This run uses the IHP SG13G2 PDK with a modified .lib file. The gates' delay, capacitance and power values were changed, so the results differ from those of the original IHP SG13G2. The other PDK files (.lef, .gds, wire RC) are unchanged.

==> src/rtl/pipeline_control_pkg.sv <==
// Shared types and constants for the fetch pipeline controller.
package pipeline_control_pkg;

  typedef enum logic [1:0] {
    RUN   = 2'd0,
    HOLD  = 2'd1,
    FLUSH = 2'd2
  } state_e;

  localparam logic [31:0] NOP_DEFAULT = 32'h0000_0013;

  localparam logic PC_PLUS_4 = 1'b0;
  localparam logic PC_BRANCH = 1'b1;

  localparam int unsigned FLUSH_CNT_W = 3;
  localparam int unsigned HOLD_CNT_W  = 8;
  localparam int unsigned STAT_CNT_W  = 16;

endpackage

==> src/rtl/pipeline_event_counter.sv <==
// Saturating event counter with synchronous clear and asynchronous reset.
module pipeline_event_counter #(
  parameter int unsigned WIDTH = 8
) (
  input  logic             clk_i,
  input  logic             rst_ni,
  input  logic             clr_i,
  input  logic             inc_i,
  output logic [WIDTH-1:0] count_o
);

  logic [WIDTH-1:0] count_q, count_d;

  always_comb begin
    count_d = count_q;
    if (clr_i) begin
      count_d = '0;
    end else if (inc_i && (count_q != {WIDTH{1'b1}})) begin
      count_d = count_q + WIDTH'(1);
    end
  end

  always_ff @(posedge clk_i or negedge rst_ni) begin
    if (!rst_ni) begin
      count_q <= '0;
    end else begin
      count_q <= count_d;
    end
  end

  assign count_o = count_q;

endmodule

==> src/rtl/fetch_pipeline_controller.sv <==
// Turns hold/redirect requests into PC control and the IF/ID register.
// Optional statistics counters are built when PIPELINE_STATS_EN is defined.
module fetch_pipeline_controller
  import pipeline_control_pkg::*;
#(
  parameter int unsigned           DATA_WIDTH      = 32,
  parameter int unsigned           FLUSH_CYCLES    = 1,
  parameter int unsigned           MAX_HOLD_CYCLES = 15,
  parameter logic [DATA_WIDTH-1:0] NOP_INSTRUCTION = DATA_WIDTH'(NOP_DEFAULT)
) (
  input  logic                  clock,
  input  logic                  reset_n,
  input  logic                  stall,
  input  logic                  branch_taken,
  input  logic [DATA_WIDTH-1:0] branch_target,
  input  logic [DATA_WIDTH-1:0] fetch_pc,
  input  logic [DATA_WIDTH-1:0] fetch_instruction,
  output logic                  pc_write_enable,
  output logic                  next_pc_select,
  output logic                  id_ex_bubble,
  output logic [DATA_WIDTH-1:0] if_id_pc,
  output logic [DATA_WIDTH-1:0] if_id_instruction,
  output logic                  if_id_valid,
  output logic                  hold_timeout,
  output logic [15:0]           stall_cycle_count,
  output logic [15:0]           flush_count
);

  state_e                  state_q, state_d;
  logic [FLUSH_CNT_W-1:0]  flush_cnt_q, flush_cnt_d;
  logic [HOLD_CNT_W-1:0]   hold_cnt;
  logic [DATA_WIDTH-1:0]   if_id_pc_q, if_id_pc_d;
  logic [DATA_WIDTH-1:0]   if_id_instr_q, if_id_instr_d;
  logic                    if_id_valid_q, if_id_valid_d;
  logic                    hold_timeout_q, hold_timeout_d;
  logic                    pc_we_c, pc_sel_c, bubble_c;
  logic                    hold_path, run_path;

  // branch_taken has priority over hold; FLUSH ignores stall
  always_comb begin
    state_d       = state_q;
    flush_cnt_d   = flush_cnt_q;
    if_id_pc_d    = if_id_pc_q;
    if_id_instr_d = if_id_instr_q;
    if_id_valid_d = if_id_valid_q;
    pc_we_c       = 1'b1;
    pc_sel_c      = PC_PLUS_4;
    bubble_c      = 1'b0;
    hold_path     = 1'b0;
    run_path      = 1'b0;
    if (branch_taken) begin
      pc_sel_c      = PC_BRANCH;
      if_id_instr_d = NOP_INSTRUCTION;
      if_id_valid_d = 1'b0;
      if (FLUSH_CYCLES <= 1) begin
        state_d     = RUN;
        flush_cnt_d = '0;
      end else begin
        state_d     = FLUSH;
        flush_cnt_d = FLUSH_CNT_W'(FLUSH_CYCLES - 1);
      end
    end else if (state_q == FLUSH) begin
      if_id_instr_d = NOP_INSTRUCTION;
      if_id_valid_d = 1'b0;
      if (flush_cnt_q <= FLUSH_CNT_W'(1)) begin
        state_d     = RUN;
        flush_cnt_d = '0;
      end else begin
        flush_cnt_d = flush_cnt_q - FLUSH_CNT_W'(1);
      end
    end else if (!stall) begin
      pc_we_c   = 1'b0;
      bubble_c  = 1'b1;
      hold_path = 1'b1;
      state_d   = HOLD;
    end else begin
      run_path      = 1'b1;
      state_d       = RUN;
      if_id_pc_d    = fetch_pc;
      if_id_instr_d = fetch_instruction;
      if_id_valid_d = 1'b1;
    end
  end

  assign hold_timeout_d = hold_timeout_q |
                          (hold_path && (hold_cnt == HOLD_CNT_W'(MAX_HOLD_CYCLES - 1)));

  always_ff @(posedge clock or negedge reset_n) begin
    if (!reset_n) begin
      state_q        <= RUN;
      flush_cnt_q    <= '0;
      if_id_pc_q     <= '0;
      if_id_instr_q  <= NOP_INSTRUCTION;
      if_id_valid_q  <= 1'b0;
      hold_timeout_q <= 1'b0;
    end else begin
      state_q        <= state_d;
      flush_cnt_q    <= flush_cnt_d;
      if_id_pc_q     <= if_id_pc_d;
      if_id_instr_q  <= if_id_instr_d;
      if_id_valid_q  <= if_id_valid_d;
      hold_timeout_q <= hold_timeout_d;
    end
  end

  pipeline_event_counter #(.WIDTH(HOLD_CNT_W)) u_hold_cnt (
    .clk_i   (clock),
    .rst_ni  (reset_n),
    .clr_i   (run_path),
    .inc_i   (hold_path),
    .count_o (hold_cnt)
  );

`ifdef PIPELINE_STATS_EN
  pipeline_event_counter #(.WIDTH(STAT_CNT_W)) u_stall_stat (
    .clk_i   (clock),
    .rst_ni  (reset_n),
    .clr_i   (1'b0),
    .inc_i   (hold_path),
    .count_o (stall_cycle_count)
  );

  pipeline_event_counter #(.WIDTH(STAT_CNT_W)) u_flush_stat (
    .clk_i   (clock),
    .rst_ni  (reset_n),
    .clr_i   (1'b0),
    .inc_i   (branch_taken),
    .count_o (flush_count)
  );
`else
  assign stall_cycle_count = '0;
  assign flush_count       = '0;
`endif

  // Control outputs fall back to plain sequential fetch while in reset
  assign pc_write_enable   = reset_n ? pc_we_c  : 1'b1;
  assign next_pc_select    = reset_n ? pc_sel_c : PC_PLUS_4;
  assign id_ex_bubble      = reset_n ? bubble_c : 1'b0;
  assign if_id_pc          = if_id_pc_q;
  assign if_id_instruction = if_id_instr_q;
  assign if_id_valid       = if_id_valid_q;
  assign hold_timeout      = hold_timeout_q;

endmodule

==> config.mk <==
export PLATFORM = ihp-sg13g2
export DESIGN_NAME = fetch_pipeline_controller
export DESIGN_NICKNAME = d
export VERILOG_FILES = /design/src/rtl/pipeline_control_pkg.sv /design/src/rtl/pipeline_event_counter.sv /design/src/rtl/fetch_pipeline_controller.sv
export SDC_FILE = /design/constraint.sdc
export NUM_CORES = 1
export LEC_CHECK = 0
export BUFFER_PORTS_ARGS = -buffer_cell sg13g2_buf_2
export CORE_ASPECT_RATIO = 1.25
export CORE_UTILIZATION = 42
export CTS_CLUSTER_SIZE = 8
export DETAILED_ROUTE_END_ITERATION = 7
export GPL_TIMING_DRIVEN = 0
export LIB_FILES = /design/modified/sg13g2_stdcell_typ_1p20V_25C.lib
export PLACE_DENSITY = 0.79
export SYNTH_ARGS = -nofsm -noshare
export SYNTH_HDL_FRONTEND = slang
export SYNTH_SLANG_ARGS = --single-unit
export TNS_END_PERCENT = 100
==> constraint.sdc <==
create_clock -name clock -period 0.8 [get_ports clock]
set_clock_uncertainty 0.05 [all_clocks]
set_input_delay 0.16 -clock clock [delete_from_list [all_inputs] [get_ports clock]]
set_output_delay 0.16 -clock clock [all_outputs]
set_load 0.01 [all_outputs]
==> ihp-sg13g2_excerpts/config.mk <==
# From ihp-sg13g2/config.mk (excerpt)
# A value set with ?= is a default, which the design's own settings replace.
export DONT_USE_CELLS += \
sg13g2_lgcp_1 \
sg13g2_sighold \
sg13g2_slgcp_1 \
sg13g2_dfrbp_2
export CORE_MARGIN ?= 17.5
export PLACE_DENSITY ?= 0.65
export MIN_ROUTING_LAYER    ?= Metal2
export MAX_ROUTING_LAYER    ?= Metal5
==> ihp-sg13g2_excerpts/tech.lef <==
# From ihp-sg13g2/lef/sg13g2_tech.lef (excerpt)
LAYER Metal2
  TYPE ROUTING ;
  DIRECTION VERTICAL ;
  PITCH 0.48 ;
  WIDTH 0.20 ;
END Metal2
LAYER Metal3
  TYPE ROUTING ;
  DIRECTION HORIZONTAL ;
  PITCH 0.42 ;
  WIDTH 0.20 ;
END Metal3
LAYER Metal4
  TYPE ROUTING ;
  DIRECTION VERTICAL ;
  PITCH 0.48 ;
  WIDTH 0.20 ;
END Metal4
LAYER Metal5
  TYPE ROUTING ;
  DIRECTION HORIZONTAL ;
  PITCH 0.42 ;
  WIDTH 0.20 ;
END Metal5
# From ihp-sg13g2/lef/sg13g2_stdcell.lef (excerpt)
SITE CoreSite
  CLASS CORE ;
  SIZE 0.48 BY 3.78 ;
END CoreSite
==> ihp-sg13g2_excerpts/setRC.tcl <==
# From ihp-sg13g2/setRC.tcl (excerpt)
# kohm/um and pF/um, for estimates until the routed wires are extracted.
set_layer_rc -layer Metal2 -resistance 2.53519E-03 -capacitance 1.69121E-04
set_layer_rc -layer Metal3 -resistance 1.54329E-03 -capacitance 1.82832E-04
set_layer_rc -layer Metal4 -resistance 6.31424E-04 -capacitance 1.66454E-04
set_layer_rc -layer Metal5 -resistance 6.84051E-04 -capacitance 8.57431E-05
set_wire_rc -signal -resistance 2.07259E-03 -capacitance 1.73072E-04
set_wire_rc -clock -resistance 2.48603E-03 -capacitance 1.44812E-04
==> ihp-sg13g2_excerpts/modified/cells.lib <==
/* modified .lib: these are not the original PDK's values */
/* An excerpt, not the whole library; the values are the modified ones that the flow read. It holds,
   for a selection of cell families, the type with the most instances after synthesis of the first
   run. It also covers part of the worst setup path after layout of the first run. Delay tables are
   given for some arcs of that path, cut to the rows and columns near its slews and loads. The other
   tables are samples, cut to their first index points. Everything else is left out. */
/* /design/modified/sg13g2_stdcell_typ_1p20V_25C.lib (modified) */
library (sg13g2_stdcell_typ_1p20V_25C) {
  delay_model : table_lookup;
  capacitive_load_unit (1,pf);
  leakage_power_unit : "1pW";
  time_unit : "1ns";
  voltage_unit : "1V";
  nom_voltage : 1.2;
  power_lut_template (POWER_7x7ds1) {
    variable_1 : input_transition_time;
    variable_2 : total_output_net_capacitance;
  }
  lu_table_template (TIMING_DELAY_7x7ds1) {
    variable_1 : input_net_transition;
    variable_2 : total_output_net_capacitance;
  }
  power_lut_template (passive_POWER_7x1ds1) {
    variable_1 : input_transition_time;
  }
  cell (sg13g2_a21oi_1) {
    area : 9.072;
    cell_leakage_power : 262.152;
    pin (Y) {
      direction : "output";
      function : "!((A1*A2)+B1)";
      timing () {
        related_pin : "A1";
        timing_sense : negative_unate;
        timing_type : combinational;
        cell_rise (TIMING_DELAY_7x7ds1) {
          index_1 ("0.0186, 0.0966, 0.174");
          index_2 ("0.001, 0.0234");
          values ( \
            "0.0440956, 0.167981", \
            "0.0682889, 0.198492", \
            "0.0815324, 0.224145" \
          );
        }
      }
    }
    pin (A1) {
      direction : "input";
      capacitance : 0.00340573;
    }
    pin (A2) {
      direction : "input";
      capacitance : 0.00344592;
    }
    pin (B1) {
      direction : "input";
      capacitance : 0.00325247;
    }
  }
  cell (sg13g2_and4_1) {
    area : 14.5152;
    cell_leakage_power : 381.292;
    pin (X) {
      direction : "output";
      function : "(A*B*C*D)";
      timing () {
        related_pin : "A";
        timing_sense : positive_unate;
        timing_type : combinational;
        cell_rise (TIMING_DELAY_7x7ds1) {
          index_1 ("0.0186, 0.0966");
          index_2 ("0.001, 0.0234, 0.039");
          values ( \
            "0.102405, 0.176985, 0.217996", \
            "0.129474, 0.204672, 0.24561" \
          );
        }
      }
    }
    pin (A) {
      direction : "input";
      capacitance : 0.00284372;
    }
    pin (B) {
      direction : "input";
      capacitance : 0.00299495;
    }
    pin (C) {
      direction : "input";
      capacitance : 0.00298943;
    }
    pin (D) {
      direction : "input";
      capacitance : 0.00299898;
    }
  }
  cell (sg13g2_buf_1) {
    area : 7.2576;
    cell_leakage_power : 155.547;
    pin (X) {
      direction : "output";
      function : "A";
    }
    pin (A) {
      direction : "input";
      capacitance : 0.00310084;
    }
  }
  cell (sg13g2_buf_2) {
    area : 9.072;
    pin (X) {
      direction : "output";
      function : "A";
      timing () {
        related_pin : "A";
        timing_sense : positive_unate;
        timing_type : combinational;
        cell_rise (TIMING_DELAY_7x7ds1) {
          index_1 ("0.0186, 0.0966");
          index_2 ("0.001, 0.0468");
          values ( \
            "0.0594324, 0.133774", \
            "0.0991189, 0.174606" \
          );
        }
      }
    }
    pin (A) {
      direction : "input";
      capacitance : 0.00358839;
    }
  }
  cell (sg13g2_dfrbpq_1) {
    area : 48.9888;
    cell_leakage_power : 1066.98;
    pin (Q) {
      direction : "output";
      function : "IQ";
      timing () {
        related_pin : "CLK";
        timing_sense : non_unate;
        timing_type : rising_edge;
        cell_rise (TIMING_DELAY_7x7ds1) {
          index_1 ("0.0186, 0.0966, 0.174");
          index_2 ("0.001, 0.0234");
          values ( \
            "0.121923, 0.172814", \
            "0.151229, 0.202568", \
            "0.171251, 0.222495" \
          );
        }
      }
    }
    pin (CLK) {
      direction : "input";
      capacitance : 0.00252041;
      internal_power () {
        rise_power (passive_POWER_7x1ds1) {
          index_1 ("0.0186, 0.0966");
          values ( \
            "0.0115991, 0.0111935" \
          );
        }
      }
    }
    pin (D) {
      direction : "input";
      capacitance : 0.00129185;
    }
    pin (RESET_B) {
      direction : "input";
      capacitance : 0.00462886;
    }
    ff (IQ,IQN) {
      clear : "RESET_B'";
      clocked_on : "CLK";
      next_state : "D";
    }
  }
  cell (sg13g2_inv_1) {
    area : 5.4432;
    cell_leakage_power : 148.688;
    pin (Y) {
      direction : "output";
      function : "!(A)";
      timing () {
        related_pin : "A";
        timing_sense : negative_unate;
        timing_type : combinational;
        cell_rise (TIMING_DELAY_7x7ds1) {
          index_1 ("0.0186, 0.0966, 0.174");
          index_2 ("0.001, 0.0234");
          values ( \
            "0.0166574, 0.0687665", \
            "0.0322651, 0.103177", \
            "0.040062, 0.130434" \
          );
        }
      }
    }
    pin (A) {
      direction : "input";
      capacitance : 0.00295347;
    }
  }
  cell (sg13g2_mux2_1) {
    area : 18.144;
    cell_leakage_power : 349.801;
    pin (X) {
      direction : "output";
      function : "(!S*A0)+(S*A1)";
      timing () {
        related_pin : "A0";
        timing_sense : positive_unate;
        timing_type : combinational;
        cell_rise (TIMING_DELAY_7x7ds1) {
          index_1 ("0.0186, 0.0966, 0.174");
          index_2 ("0.001, 0.0234");
          values ( \
            "0.0552114, 0.104564", \
            "0.0800298, 0.129615", \
            "0.0969185, 0.147128" \
          );
        }
      }
      internal_power () {
        related_pin : "S";
        rise_power (POWER_7x7ds1) {
          index_1 ("0.0186, 0.0966, 0.174");
          index_2 ("0.001, 0.0234");
          values ( \
            "0.0100752, 0.0104977", \
            "0.00997383, 0.0103749", \
            "0.0099392, 0.0102617" \
          );
        }
      }
    }
    pin (A0) {
      direction : "input";
      capacitance : 0.00278055;
    }
    pin (A1) {
      direction : "input";
      capacitance : 0.00288461;
    }
    pin (S) {
      direction : "input";
      capacitance : 0.00505031;
    }
  }
  cell (sg13g2_nand2_1) {
    area : 7.2576;
    cell_leakage_power : 134.868;
    pin (Y) {
      direction : "output";
      function : "!(A*B)";
      timing () {
        related_pin : "A";
        timing_sense : negative_unate;
        timing_type : combinational;
        cell_rise (TIMING_DELAY_7x7ds1) {
          index_1 ("0.0186, 0.0966");
          index_2 ("0.001, 0.0234, 0.039");
          values ( \
            "0.0161298, 0.0616708, 0.0923682", \
            "0.031031, 0.0919542, 0.123747" \
          );
        }
      }
      internal_power () {
        related_pin : "B";
        rise_power (POWER_7x7ds1) {
          index_1 ("0.0186, 0.0966");
          index_2 ("0.001, 0.0234, 0.039");
          values ( \
            "0.00232096, 0.00249651, 0.00246714", \
            "0.00213945, 0.00233454, 0.00234072" \
          );
        }
      }
    }
    pin (A) {
      direction : "input";
      capacitance : 0.00279935;
    }
    pin (B) {
      direction : "input";
      capacitance : 0.00288878;
    }
  }
  cell (sg13g2_nor2_1) {
    area : 7.2576;
    cell_leakage_power : 200.675;
    pin (Y) {
      direction : "output";
      function : "!(A+B)";
      timing () {
        related_pin : "A";
        timing_sense : negative_unate;
        timing_type : combinational;
        cell_rise (TIMING_DELAY_7x7ds1) {
          index_1 ("0.0186, 0.0966");
          index_2 ("0.001, 0.0234, 0.039");
          values ( \
            "0.0322999, 0.133146, 0.202276", \
            "0.0505202, 0.157111, 0.226473" \
          );
        }
      }
    }
    pin (A) {
      direction : "input";
      capacitance : 0.00386166;
    }
    pin (B) {
      direction : "input";
      capacitance : 0.00370721;
    }
  }
  cell (sg13g2_o21ai_1) {
    area : 9.072;
    cell_leakage_power : 359.658;
    pin (Y) {
      direction : "output";
      function : "!((A1+A2)*B1)";
      timing () {
        related_pin : "A1";
        timing_sense : negative_unate;
        timing_type : combinational;
        cell_rise (TIMING_DELAY_7x7ds1) {
          index_1 ("0.0186, 0.0966");
          index_2 ("0.001, 0.0234");
          values ( \
            "0.0601573, 0.201264", \
            "0.0858135, 0.230429" \
          );
        }
      }
    }
    pin (A1) {
      direction : "input";
      capacitance : 0.00350641;
    }
    pin (A2) {
      direction : "input";
      capacitance : 0.00347422;
    }
    pin (B1) {
      direction : "input";
      capacitance : 0.00333802;
    }
  }
  cell (sg13g2_or4_1) {
    area : 14.5152;
    cell_leakage_power : 286.692;
    pin (X) {
      direction : "output";
      function : "(A+B+C+D)";
      timing () {
        related_pin : "A";
        timing_sense : positive_unate;
        timing_type : combinational;
        cell_rise (TIMING_DELAY_7x7ds1) {
          index_1 ("0.0186, 0.0966, 0.174");
          index_2 ("0.001, 0.0234, 0.039");
          values ( \
            "0.0466095, 0.0946618, 0.125149", \
            "0.0763347, 0.124281, 0.154779", \
            "0.0968753, 0.145674, 0.176061" \
          );
        }
      }
    }
    pin (A) {
      direction : "input";
      capacitance : 0.00289839;
    }
    pin (B) {
      direction : "input";
      capacitance : 0.00279681;
    }
    pin (C) {
      direction : "input";
      capacitance : 0.00276012;
    }
    pin (D) {
      direction : "input";
      capacitance : 0.00266816;
    }
  }
  cell (sg13g2_tielo) {
    area : 7.2576;
    cell_leakage_power : 148.669;
    pin (L_LO) {
      direction : "output";
      function : "0";
    }
  }
}
The following results are with the modified .lib, not the original.
The excerpt's cells in the synthesized netlist of the first run.
Cells by type: dfrbpq_1 (count 74, area of all instances 3625.2 sq um); nand2_1 (count 63, area of all instances 457.2 sq um); a21oi_1 (count 39, area of all instances 353.8 sq um); buf_1 (count 37, area of all instances 268.5 sq um); mux2_1 (count 32, area of all instances 580.6 sq um); o21ai_1 (count 9, area of all instances 81.6 sq um); nor2_1 (count 9, area of all instances 65.3 sq um); inv_1 (count 9, area of all instances 49.0 sq um); buf_2 (count 5, area of all instances 45.4 sq um); and4_1 (count 2, area of all instances 29.0 sq um); or4_1 (count 1, area of all instances 14.5 sq um); tielo (count 1, area of all instances 7.3 sq um); other types (14) (count 26, area of all instances 419.1 sq um); total (count 307, area of all instances 5996.6 sq um).

Worst setup path after layout of the first run, arc by arc. Loads are pin plus wire capacitance. Wire resistance can move a delay away from a plain table lookup.

Path kind: register -> output. Launch clock arrival: 0.4146 ns.

Arc by arc: dfrbpq_1 (timing arc CLK -> Q, transitions rise -> rise, wire delay to the input 0.0000 ns, slew at the input 0.0437 ns, load 0.0216 pF, cell delay 0.1779 ns); buf_2 (timing arc A -> X, transitions rise -> rise, wire delay to the input 0.0006 ns, slew at the input 0.0739 ns, load 0.0152 pF, cell delay 0.1107 ns).

Arrival time: 0.7042 ns. Required time: 0.5900 ns. Slack: -0.1142 ns.

The following results are with the modified .lib, not the original.
==> metrics.md, run 1 <==
| Metric | Value |
|---|---|
| Metal2 Resource Use GR | 0.302 |
| Worst setup startpoint | if_id_instruction[22] |
| IO Count | 201 |
| Share of the synthesized area in the top cell type | 0.605 |
| CTS buffer count | 17 |
| Die height | 169 um |
| Metal3 Use GR | 0.144 |
| Row Count | 34 |
| Buffer and inverter count on the worst path | 1 |
| Pleak | 644 nW |
| Min Hold Slack | 0.0247 ns |
| Power Total | 9.92 mW |
| Initial antenna violation count | 0 |
| Slew Limit Headroom | 0.889 |
| R2R Path Start | u_hold_cnt.count_o[0] |
| DRC Markers | 0 |
| Sequential share of the synthesized area | 0.605 |
| Die ar. | 23,900 sq um |
| GRT Overall Usage | 0.109 |
| Ys Warns | 1 |
| Commonest non-fill, non-tap cell in the layout | buf_1 |
| Final setup margin | -0.114 ns |
| Xor/xnor share of the synthesized area | 0 |
| Worst Hold Endpoint | u_hold_cnt.count_o[3] |
| Via/cell ratio | 5.81 |
| Max Root-Sink Buffers | 2 |
| Post-synthesis register bit count | 74 |
| Max-fanout violation count | 1 |
| Clock sink total | 74 |
| Root Driver | buf_4 |
| Fin cells | 665 |
| Number of I/O port buffers | 135 |
| Hold Vio Cnt, Final | 0 |
| Post-Syn Area | 6000 sq um |
| Layout cell share with drive strength beyond 1 | 0.352 |
| Yosys top cell by area | dfrbpq_1 |
| Period utilisation layout | 1.14 |
| Hold/Removal Path Class | input port to flop |
| Setup Viol. Count Final | 70 |
| Final nets | 761 |
| Critical path, cell by cell | buf_2 |
| PwrDens | 908 nW/um^2 |
| Mean post-synth cell area | 19.5 sq um |
| Vias in the first global route | 3,537 |
| Crit-path max cell delay | 0.18 ns |
| CP arrival | 0.70 ns |
| Simple-Gate Fraction of Synth Area | 0.122 |
| Top cell family by delay on the critical path | flip-flops |
| Period minus WS final | 0.914 ns |
| Crit end category | output pin |
| Routed wire length | 22,800 um |
| Core area | 13,700 sq um |
| Syn Inst Count | 307 |
| ANT cells | 0 |
| Max-slew violation count | 0 |
| Die X | 142 um |
| Most frequent cells in the layout | buf_1 (121), buf_2 (89), dlygate4sd3_1 (77) |
| DP Worst Slack | -0.626 ns |
| Worst reg2reg setup slack | -0.05 ns |
| HPWL Detailed | 11,100 um |
| R2R cell count | 4 |
| Maxcap violations | 0 |
| Synth area leaders | dfrbpq_1 (60%), mux2_1 (9.7%), nand2_1 (7.6%) |
| Most Crowded Layer GR | Metal2 |
| Skew-Pair Late Insertion Delay | 0.41 ns |
| Area delta synth->final | 82.4% |
| RSZ-0062 raised after global routing | true |
| Worst-path clk slew | 0.04 ns |
| Mux share of post-synthesis cell area | 0.0968 |
| Peak supply drop | 15.5 mV |
| CP Class | flop to output pin |
| Crit-path max FO | 2 |
| Global-route wire length before repair | 28,100 um |
| Initial Utilization | 0.438 |
| Worst r2r dst | u_hold_cnt.count_o[5] |
| H-tree levels | 4 |
| Metal4 Usage GRT | 0.00796 |
| Worst setup SP type | flop |
| Failing checks | fanout limit, setup timing |
| Worst hold path cell count | 5 |
| DRT Pass-1 Iters | 5 |
| Final instance area | 10,900 sq um |
| Slowest CP cell | dfrbpq_1 |
| Cell Count Post-Placement | 500 |
| DR WL/cell | 34.3 um |
| Worst-Margin Slew | 0.279 ns |
| GR Overflow Total | 0 |
| Run status | complete, but fails checks |
| Compound-Gate Fraction of Synth Area | 0.0790 |
| TritonCTS clock tree | built |
| Gpl congestion | 0.578 |
| Distinct cells, synth | 26 |
| Tap cell count | 0 |
| CP Data Required Time | 0.59 ns |
| DR iter-0 viols | 429 |
| Placed cell area | 7640 sq um |
| Main combinational cell family by area after synthesis | simple AND/OR/NAND/NOR gates |
| Hold Startpoint | stall |
| Number of routed nets with antenna violations | 0 |
| Largest net degree at the start of global routing | 17 |
| Fmax | 1090 MHz |
| Vias | 3,862 |
[per-stage QoR]
step                utilization  TNS [ns]
floorplan                     -         0
global placement          0.544    -37.68
detailed placement        0.558    -45.64
CTS                       0.729     -5.76
global route              0.798     -7.24
finish                    0.798     -4.13
[final cells by class]
class	instances	area, sq um
tie	32	232
clock inverter	6	32.7
clock buffer	17	392
timing repair buffer	305	4120
buffer	47	555
multi-input combinational	174	1800
sequential	74	3730
fill	425	2760
inverter	10	78.0
[metal layers]
| layer | up-vias | routed length (um) |
|---|---|---|
| Metal1 | 1730 | - |
| Metal5 | - | 45 |
| Metal3 | 292 | 8190 |
| Metal4 | 3 | 2470 |
| Metal2 | 1837 | 12100 |
[kinds of logic (layout without fill, tap and decap cells)]
group / count (synthesis) / count (layout)
other: 1 / 32
AOI/OAI and AO/OA: 51 / 51
muxes: 32 / 32
DFF: 74 / 74
buffers and inverters: 58 / 385
and+or+nand+nor: 91 / 91
[power breakdown]
part | internal, mW | switching (mW)
logic | 0.936 | 0.690
registers | 5.73 | 0.225
clock network | 1.16 | 1.19
[sequential cells by signal, indices dropped and copies added (netlist names)]
register,flops
if_id_valid,1
if_id_pc,32
hold_timeout,1
u_hold_cnt.count_o,8
if_id_instruction,32
[synthesized netlist by cell type (all sizes together)]
master / count
nor2b: 3
or4: 1
nor2: 9
a22oi: 1
o21ai: 9
tielo: 1
nor3: 3
mux2: 32
nand2: 64
nand3: 3
a21oi: 39
and4: 2
and2: 2
nand4: 3
a21o: 1
nor4: 1
dfrbpq: 74
buf: 48
inv: 10
a221oi: 1
[worst max path at each step]
| stage | end | cells after the start |
|---|---|---|
| floorplan | if_id_pc[0] | 6 |
| global placement | pc_write_enable | 4 |
| detailed placement | next_pc_select | 6 |
| CTS | if_id_instruction[0] | 2 |
| global route | if_id_instruction[22] | 1 |
| finish | if_id_instruction[22] | 1 |
[what timing repair did]
item                                   CTS  global route
endpoints found under the hold margin   77             6
resized for setup                       55            96
gates cloned                             0             0
setup buffers                           39            29
pin swaps                                1             4
setup endpoints to repair              101            91
hold buffers                            74             4
Note: power is estimated with default switching activity, not from simulation.
==> run 2: changes to the inputs <==
==> constraint.sdc (replaced) <==
create_clock -name clock -period 0.8 [get_ports clock]
set_clock_uncertainty 0.05 [all_clocks]
set_input_delay 0.24 -clock clock [delete_from_list [all_inputs] [get_ports clock]]
set_output_delay 0.24 -clock clock [all_outputs]
set_load 0.01 [all_outputs]
The following results are with the modified .lib, not the original.
==> run 2 against run 1 <==
Compared with the run above: die area unchanged; register-to-register slack improved by 0.09 ns; critical endpoint is now if_id_instruction[4]; the flow still finishes with violations (fanout limit, setup timing); highest routed layer unchanged; largest power group unchanged; power decreased by 3.4%.
==> metrics.md, run 2 (synthesis results as in run 1) <==
| Metric | Value |
|---|---|
| Run status | complete, but fails checks (unchanged) |
| Failing checks | fanout limit, setup timing (unchanged) |
| DP Worst Slack | -0.652 ns (was -0.626 ns) |
| GRT Overall Usage | 0.0989 (was 0.109) |
| CP arrival | 0.66 ns (was 0.70 ns) |
| Tap cell count | 0 (unchanged) |
| RSZ-0062 raised after global routing | true (unchanged) |
| HPWL Detailed | 11,500 um (was 11,100 um) |
| Period utilisation layout | 1.18 (was 1.14) |
| Worst-Margin Slew | 0.252 ns (was 0.279 ns) |
| Slew Limit Headroom | 0.900 (was 0.889) |
| H-tree levels | 4 (unchanged) |
| DR iter-0 viols | 235 (was 429) |
| Vias | 3,416 (was 3,862) |
| Max-fanout violation count | 1 (unchanged) |
| Maxcap violations | 0 (unchanged) |
| Max-slew violation count | 0 (unchanged) |
| DRT Pass-1 Iters | 4 (was 5) |
| PwrDens | 924 nW/um^2 (was 908 nW/um^2) |
| DRC Markers | 0 (unchanged) |
| Initial Utilization | 0.438 (unchanged) |
| Worst-path clk slew | 0.04 ns (about the same) |
| Max Root-Sink Buffers | 2 (unchanged) |
| CTS buffer count | 17 (unchanged) |
| Power Total | 9.59 mW (was 9.92 mW) |
| Die ar. | 23,900 sq um (unchanged) |
| Skew-Pair Late Insertion Delay | 0.40 ns (was 0.41 ns) |
| IO Count | 201 (unchanged) |
| Die height | 169 um (unchanged) |
| DR WL/cell | 29.7 um (was 34.3 um) |
| Worst setup SP type | flop (unchanged) |
| Number of I/O port buffers | 135 (unchanged) |
| Vias in the first global route | 3,341 (was 3,537) |
| Row Count | 34 (unchanged) |
| Routed wire length | 19,000 um (was 22,800 um) |
| Fmax | 1060 MHz (was 1090 MHz) |
| Die X | 142 um (unchanged) |
| CP Class | flop to output pin (unchanged) |
| Post-route setup TNS | -8.73 ns (was -4.13 ns) |
| Hold Vio Cnt, Final | 0 (unchanged) |
| Top cell family by delay on the critical path | flip-flops (unchanged) |
| Final nets | 736 (was 761) |
| Critical path, cell by cell | inv_4, buf_8 (was buf_2) |
| Layout cell share with drive strength beyond 1 | 0.366 (was 0.352) |
| Hold/Removal Path Class | input port to flop (unchanged) |
| TritonCTS clock tree | built (unchanged) |
| Number of routed nets with antenna violations | 0 (unchanged) |
| Crit-path max cell delay | 0.16 ns (was 0.18 ns) |
| Crit end category | output pin (unchanged) |
| Root Driver | buf_4 (unchanged) |
| Initial antenna violation count | 0 (unchanged) |
| Period minus WS final | 0.948 ns (was 0.914 ns) |
| Via/cell ratio | 5.34 (was 5.81) |
| Finished Core Util | 0.758 (was 0.798) |
| Area delta synth->final | 73.1% (was 82.4%) |
| Slowest CP cell | dfrbpq_2 (was dfrbpq_1) |
| Gpl congestion | 0.567 (was 0.578) |
| GR Overflow Total | 0 (unchanged) |
| Crit-path max FO | 2 (unchanged) |
| Clock sink total | 74 (unchanged) |
| Largest net degree at the start of global routing | 17 (unchanged) |
| Pleak | 680 nW (was 644 nW) |
| Final instance area | 10,400 sq um (was 10,900 sq um) |
| Final setup margin | -0.148 ns (was -0.114 ns) |
| Core area | 13,700 sq um (unchanged) |
| Commonest non-fill, non-tap cell in the layout | buf_1 (unchanged) |
| CP Data Required Time | 0.51 ns (was 0.59 ns) |
| Buffer and inverter count on the worst path | 2 (was 1) |
| Peak supply drop | 10.2 mV (was 15.5 mV) |
| Global-route wire length before repair | 25,800 um (was 28,100 um) |
| ANT cells | 0 (unchanged) |
| Setup Viol. Count Final | 69 (was 70) |
| Placed cell area | 7670 sq um (was 7640 sq um) |
| Most frequent cells in the layout | buf_1 (107), buf_2 (106), dlygate4sd3_1 (65) (was buf_1 (121), buf_2 (89), dlygate4sd3_1 (77)) |
[run 2: metal layers]
| metal | vias to the layer above | routed length, um | global-route usage |
|---|---|---|---|
| Metal4 | 8 | 829 | 0.00379 |
| Metal2 | 1588 | 11400 | 0.275 |
| Metal1 | 1681 | - | - |
| Metal5 | - | 9 | 0 |
| Metal3 | 139 | 6790 | 0.132 |
[run 2: metrics by stage]
step                      hold WS, ns  std cells
final                          0.0561        640
after global routing           0.0546        640
after CTS                      0.0349        627
after detailed placement        0.180        501
after global placement          0.176        473
after floorplan                 0.185        338
[run 2: what timing repair did]
| action | in CTS | in global routing |
|---|---|---|
| setup buffers | 41 | 14 |
| hold endpoints to repair | 64 | 2 |
| hold buffers | 64 | 1 |
| pin swaps | 2 | 6 |
| setup endpoints to repair | 120 | 75 |
| gates resized for setup | 43 | 85 |
[run 2: final timing paths]
check / start / endpoint / slack (ns) / depth (start not counted)
max: if_id_instruction[4] / if_id_instruction[4] / -0.15 / 2
min: branch_taken / u_hold_cnt.count_o[0] / 0.06 / 5
max reg2reg: u_hold_cnt.count_o[4] / u_hold_cnt.count_o[2] / 0.04 / 4
min reg2reg: if_id_pc[21] / if_id_pc[21] / 0.19 / 1
max in group asynchronous: reset_n / if_id_pc[3] / 0.05 / 4
min in group asynchronous: reset_n / if_id_instruction[6] / 0.09 / 3
[run 2: layout make-up]
type	count	area [sq um]
buffer	47	555
clock inverter	6	32.7
timing repair buffer	280	3570
fill	522	3310
sequential	74	3720
multi-input combinational	174	1800
tie	32	232
clock buffer	17	392
inverter	10	85.3
[run 2: report_power, final]
group / switching (mW) / internal (mW) / total [mW]
clock network: 1.06 / 1.16 / 2.21
registers: 0.201 / 5.72 / 5.92
logic: 0.620 / 0.837 / 1.46
total: 1.88 / 7.71 / 9.59
[run 2: worst min-delay path: cells and delay by family]
kind | cells | cell delay, ns
simple gates | 1 | 0.03
buf+inv | 3 | 0.15
compound gates | 1 | 0.06
==> run 3: changes to the inputs <==
--- a/config.mk
+++ b/config.mk
@@ -5,14 +5,15 @@
 export SDC_FILE = /design/constraint.sdc
 export NUM_CORES = 1
 export LEC_CHECK = 0
+export ABC_AREA = 1
 export BUFFER_PORTS_ARGS = -buffer_cell sg13g2_buf_2
 export CORE_ASPECT_RATIO = 1.25
-export CORE_UTILIZATION = 42
+export CORE_UTILIZATION = 41
 export CTS_CLUSTER_SIZE = 8
 export DETAILED_ROUTE_END_ITERATION = 7
 export GPL_TIMING_DRIVEN = 0
 export LIB_FILES = /design/modified/sg13g2_stdcell_typ_1p20V_25C.lib
-export PLACE_DENSITY = 0.79
+export PLACE_DENSITY = 0.77
 export SYNTH_ARGS = -nofsm -noshare
 export SYNTH_HDL_FRONTEND = slang
 export SYNTH_SLANG_ARGS = --single-unit
The following results are with the modified .lib, not the original.
==> run 3 against run 2 <==
Compared with the run above: the run still ends with fanout limit, setup timing unresolved; worst setup slack worse by 0.0087 ns; critical endpoint is now if_id_pc[3]; first-iteration DRC count is 23% lower; sequential power hardly changed; largest cell class unchanged; core utilization decreased by 2.2 points; critical path type unchanged; routed wire length fell by 7.5%; flip-flop and latch count unchanged; register-to-register slack lost 0.02 ns; synthesized cell count grew 3.6%; clock-buffer cell count is the same; non-clock buffer count is 1 lower; hold slack better by 0.017 ns.
==> metrics.md, run 3 <==
| Metric | Value |
|---|---|
| Ys flop type | dfrbpq_1 (unchanged) |
| Maxcap violations | 0 (unchanged) |
| Crit end category | output pin (unchanged) |
| Max Root-Sink Buffers | 2 (unchanged) |
| Largest net degree at the start of global routing | 17 (unchanged) |
| Internal power | 7.74 mW (was 7.71 mW) |
| HPWL Detailed | 10,700 um (was 11,500 um) |
| Commonest non-fill, non-tap cell in the layout | buf_2 (was buf_1) |
| Die height | 169 um (about the same) |
| Run status | complete, but fails checks (unchanged) |
| Final instance area | 10,400 sq um (about the same) |
| R2R cell count | 6 (was 4) |
| Core area | 14,200 sq um (was 13,700 sq um) |
| DP Worst Slack | -0.540 ns (was -0.652 ns) |
| Yosys top cell by area | dfrbpq_1 (unchanged) |
| Top cell family by delay on the critical path | flip-flops (unchanged) |
| Compound-Gate Fraction of Synth Area | 0.0557 (was 0.0790) |
| Tap cell count | 0 (unchanged) |
| Ys Warns | 1 (unchanged) |
| Clock group share of total power | 0.230 (was 0.231) |
| Simple-Gate Fraction of Synth Area | 0.114 (was 0.122) |
| Switching Share | 0.194 (was 0.196) |
| Sequential share of the synthesized area | 0.612 (was 0.605) |
| Placed cell area | 7560 sq um (was 7670 sq um) |
| ANT cells | 0 (unchanged) |
| Power share of the combinational group | 0.153 (was 0.152) |
| Worst-path clk slew | 0.04 ns (about the same) |
| Most Crowded Layer GR | Metal2 (unchanged) |
| Distinct cells, synth | 24 (was 26) |
| Mean post-synth cell area | 18.6 sq um (was 19.5 sq um) |
| Number of routed nets with antenna violations | 0 (unchanged) |
| Worst reg2reg setup slack | 0.02 ns (was 0.04 ns) |
| Hold/Removal Path Class | input port to async pin (was input port to flop) |
| Share of the synthesized area in the top cell type | 0.612 (was 0.605) |
| Layout cell share with drive strength beyond 1 | 0.379 (was 0.366) |
| Slowest CP cell | dfrbpq_1 (was dfrbpq_2) |
| Max-slew violation count | 0 (unchanged) |
| Fmax | 1050 MHz (was 1060 MHz) |
| Gpl congestion | 0.593 (was 0.567) |
| Number of I/O port buffers | 136 (was 135) |
| Crit-path max FO | 2 (unchanged) |
| Fraction of power consumed by sequential logic | 0.618 (was 0.617) |
| DRT Pass-1 Iters | 4 (unchanged) |
| Finished Core Util | 0.736 (was 0.758) |
| Failing checks | fanout limit, setup timing (unchanged) |
| Max-fanout violation count | 1 (unchanged) |
| RSZ-0062 raised after global routing | true (unchanged) |
| Area delta synth->final | 75.8% (was 73.1%) |
| Global-route wire length before repair | 24,100 um (was 25,800 um) |
| IO Count | 201 (unchanged) |
| Pleak | 750 nW (was 680 nW) |
| Slew Limit Headroom | 0.900 (about the same) |
| Skew-Pair Late Insertion Delay | 0.40 ns (about the same) |
| Routed wire length | 17,600 um (was 19,000 um) |
| Initial antenna violation count | 0 (unchanged) |
| CP Class | flop to output pin (unchanged) |
| Via/cell ratio | 4.92 (was 5.34) |
| Final nets | 751 (was 736) |
| Net Sw Power | 1.86 mW (was 1.88 mW) |
| Die ar. | 24,100 sq um (was 23,900 sq um) |
| Worst r2r dst | u_hold_cnt.count_o[2] (unchanged) |
| Metal2 Resource Use GR | 0.244 (was 0.275) |
| Row Count | 35 (was 34) |
| Worst setup SP type | flop (unchanged) |
| Setup Viol. Count Final | 69 (unchanged) |
| Cell Count Post-Placement | 510 (was 501) |
| Main combinational cell family by area after synthesis | buffers and inverters (was simple AND/OR/NAND/NOR gates) |
| Syn Inst Count | 318 (was 307) |
| Metal4 Usage GRT | 0 (was 0.00379) |
| Buffer and inverter count on the worst path | 1 (was 2) |
| Crit-path max cell delay | 0.16 ns (about the same) |
| CP Data Required Time | 0.51 ns (about the same) |
| DR iter-0 viols | 180 (was 235) |
| Metal3 Use GR | 0.133 (was 0.132) |
| Fin cells | 655 (was 640) |
| Period minus WS final | 0.957 ns (was 0.948 ns) |
| DRC Markers | 0 (unchanged) |
| Commonest cells post-synth | dfrbpq_1 (74), nand2_1 (61), inv_1 (45) (was dfrbpq_1 (74), nand2_1 (63), a21oi_1 (39)) |
| TritonCTS clock tree | built (unchanged) |
| Peak supply drop | 8.98 mV (was 10.2 mV) |
| Mux share of post-synthesis cell area | 0.0980 (was 0.0968) |
| Vias | 3,225 (was 3,416) |
| Initial Utilization | 0.418 (was 0.438) |
| Post-route setup TNS | -8.86 ns (was -8.73 ns) |
| Clock sink total | 74 (unchanged) |
| Worst-Margin Slew | 0.252 ns (about the same) |
| Vias in the first global route | 3,281 (was 3,341) |
| Root Driver | buf_4 (unchanged) |
| Post-Syn Area | 5920 sq um (was 6000 sq um) |
| R2R Path Start | u_hold_cnt.count_o[4] (unchanged) |
| Post-synthesis register bit count | 74 (unchanged) |
| CTS buffer count | 17 (unchanged) |
| Xor/xnor share of the synthesized area | 0 (unchanged) |
| GRT Overall Usage | 0.0912 (was 0.0989) |
| Period utilisation layout | 1.20 (was 1.18) |
| CP arrival | 0.67 ns (was 0.66 ns) |
| Critical path, cell by cell | buf_2 (was inv_4, buf_8) |
| H-tree levels | 4 (unchanged) |
| DR WL/cell | 26.9 um (was 29.7 um) |
| Die X | 143 um (was 142 um) |
| Hold Vio Cnt, Final | 0 (unchanged) |
| GR Overflow Total | 0 (unchanged) |
| Final setup margin | -0.157 ns (was -0.148 ns) |
| Most frequent cells in the layout | buf_2 (111), buf_1 (97), dlygate4sd3_1 (65) (was buf_1 (107), buf_2 (106), dlygate4sd3_1 (65)) |
| PwrDens | 922 nW/um^2 (was 924 nW/um^2) |
| Count leader, synth | dfrbpq_1 (unchanged) |
| Synth area leaders | dfrbpq_1 (61%), mux2_1 (9.8%), nand2_1 (7.5%) (was dfrbpq_1 (60%), mux2_1 (9.7%), nand2_1 (7.6%)) |
## run 3: cell count changes in the layout (fill, tap and decap cells not counted), moves of 5 or more
cell / previous run / this run
a21oi_1: 38 / 2
inv_1: 11 / 47
o21ai_1: 9 / 33
buf_1: 107 / 97
buf_2: 106 / 111
nand2_2: 1 / 6
## run 3: cells by family (layout without fill, tap and decap cells)
family                 count (synthesis)  in the layout
other                                  1             32
AOI/OAI and AO/OA                     36             36
muxes                                 32             32
DFF                                   74             74
buffers and inverters                 90            396
and+or+nand+nor                       85             85
## run 3: power groups by stage
| stage | clock network (mW) | registers [mW] | logic (mW) |
|---|---|---|---|
| after global routing | 2.40 | 5.96 | 1.58 |
| after detailed placement | 0 | 5.84 | 0.903 |
| after floorplan | 0 | 5.88 | 0.393 |
| after CTS | 2.23 | 5.80 | 1.21 |
| after global placement | 0 | 5.83 | 0.862 |
| final | 2.21 | 5.94 | 1.47 |
## run 3: worst max path at each step
stage | from | endpoint | slack [ns] | cells after the start
CTS | if_id_instruction[1] | if_id_instruction[1] | -0.16 | 2
detailed placement | branch_taken | u_hold_cnt.count_o[2] | -0.54 | 11
global placement | reset_n | id_ex_bubble | -0.81 | 4
global route | if_id_pc[3] | if_id_pc[3] | -0.20 | 1
floorplan | branch_taken | u_hold_cnt.count_o[2] | 0.02 | 8
finish | if_id_pc[3] | if_id_pc[3] | -0.16 | 1
## run 3: area by class of cell
cell class              instances  area (sq um)
tie cells                      32           232
flip-flops and latches         74          3720
fillers                       571          3740
plain buffers                  43           443
inverters                      47           281
clock buffers                  17           392
repair buffers                283          3720
clock inverters                 6          32.7
multi-input cells             153          1600
## run 3: through the flow
| stage | power [mW] | hold WS, ns |
|---|---|---|
| finish | 9.61 | 0.0733 |
| global route | 9.94 | 0.0543 |
| CTS | 9.25 | 0.0928 |
| detailed placement | 6.75 | 0.167 |
| global placement | 6.70 | 0.164 |
| floorplan | 6.27 | 0.154 |
## run 3: what timing repair did
| action | CTS | global route |
|---|---|---|
| hold buffers | 65 | 0 |
| pin swaps | 1 | 6 |
| resized for setup | 46 | 92 |
| setup endpoints to repair | 154 | 115 |
| hold endpoints to repair | 65 | 0 |
| gates cloned | 0 | 0 |
| setup buffers | 48 | 12 |
## run 3: layer usage
layer   part of all wire  wire [um]
Metal3              0.39       6900
Metal5                 0          0
Metal2              0.58      10100
Metal4             0.032        568
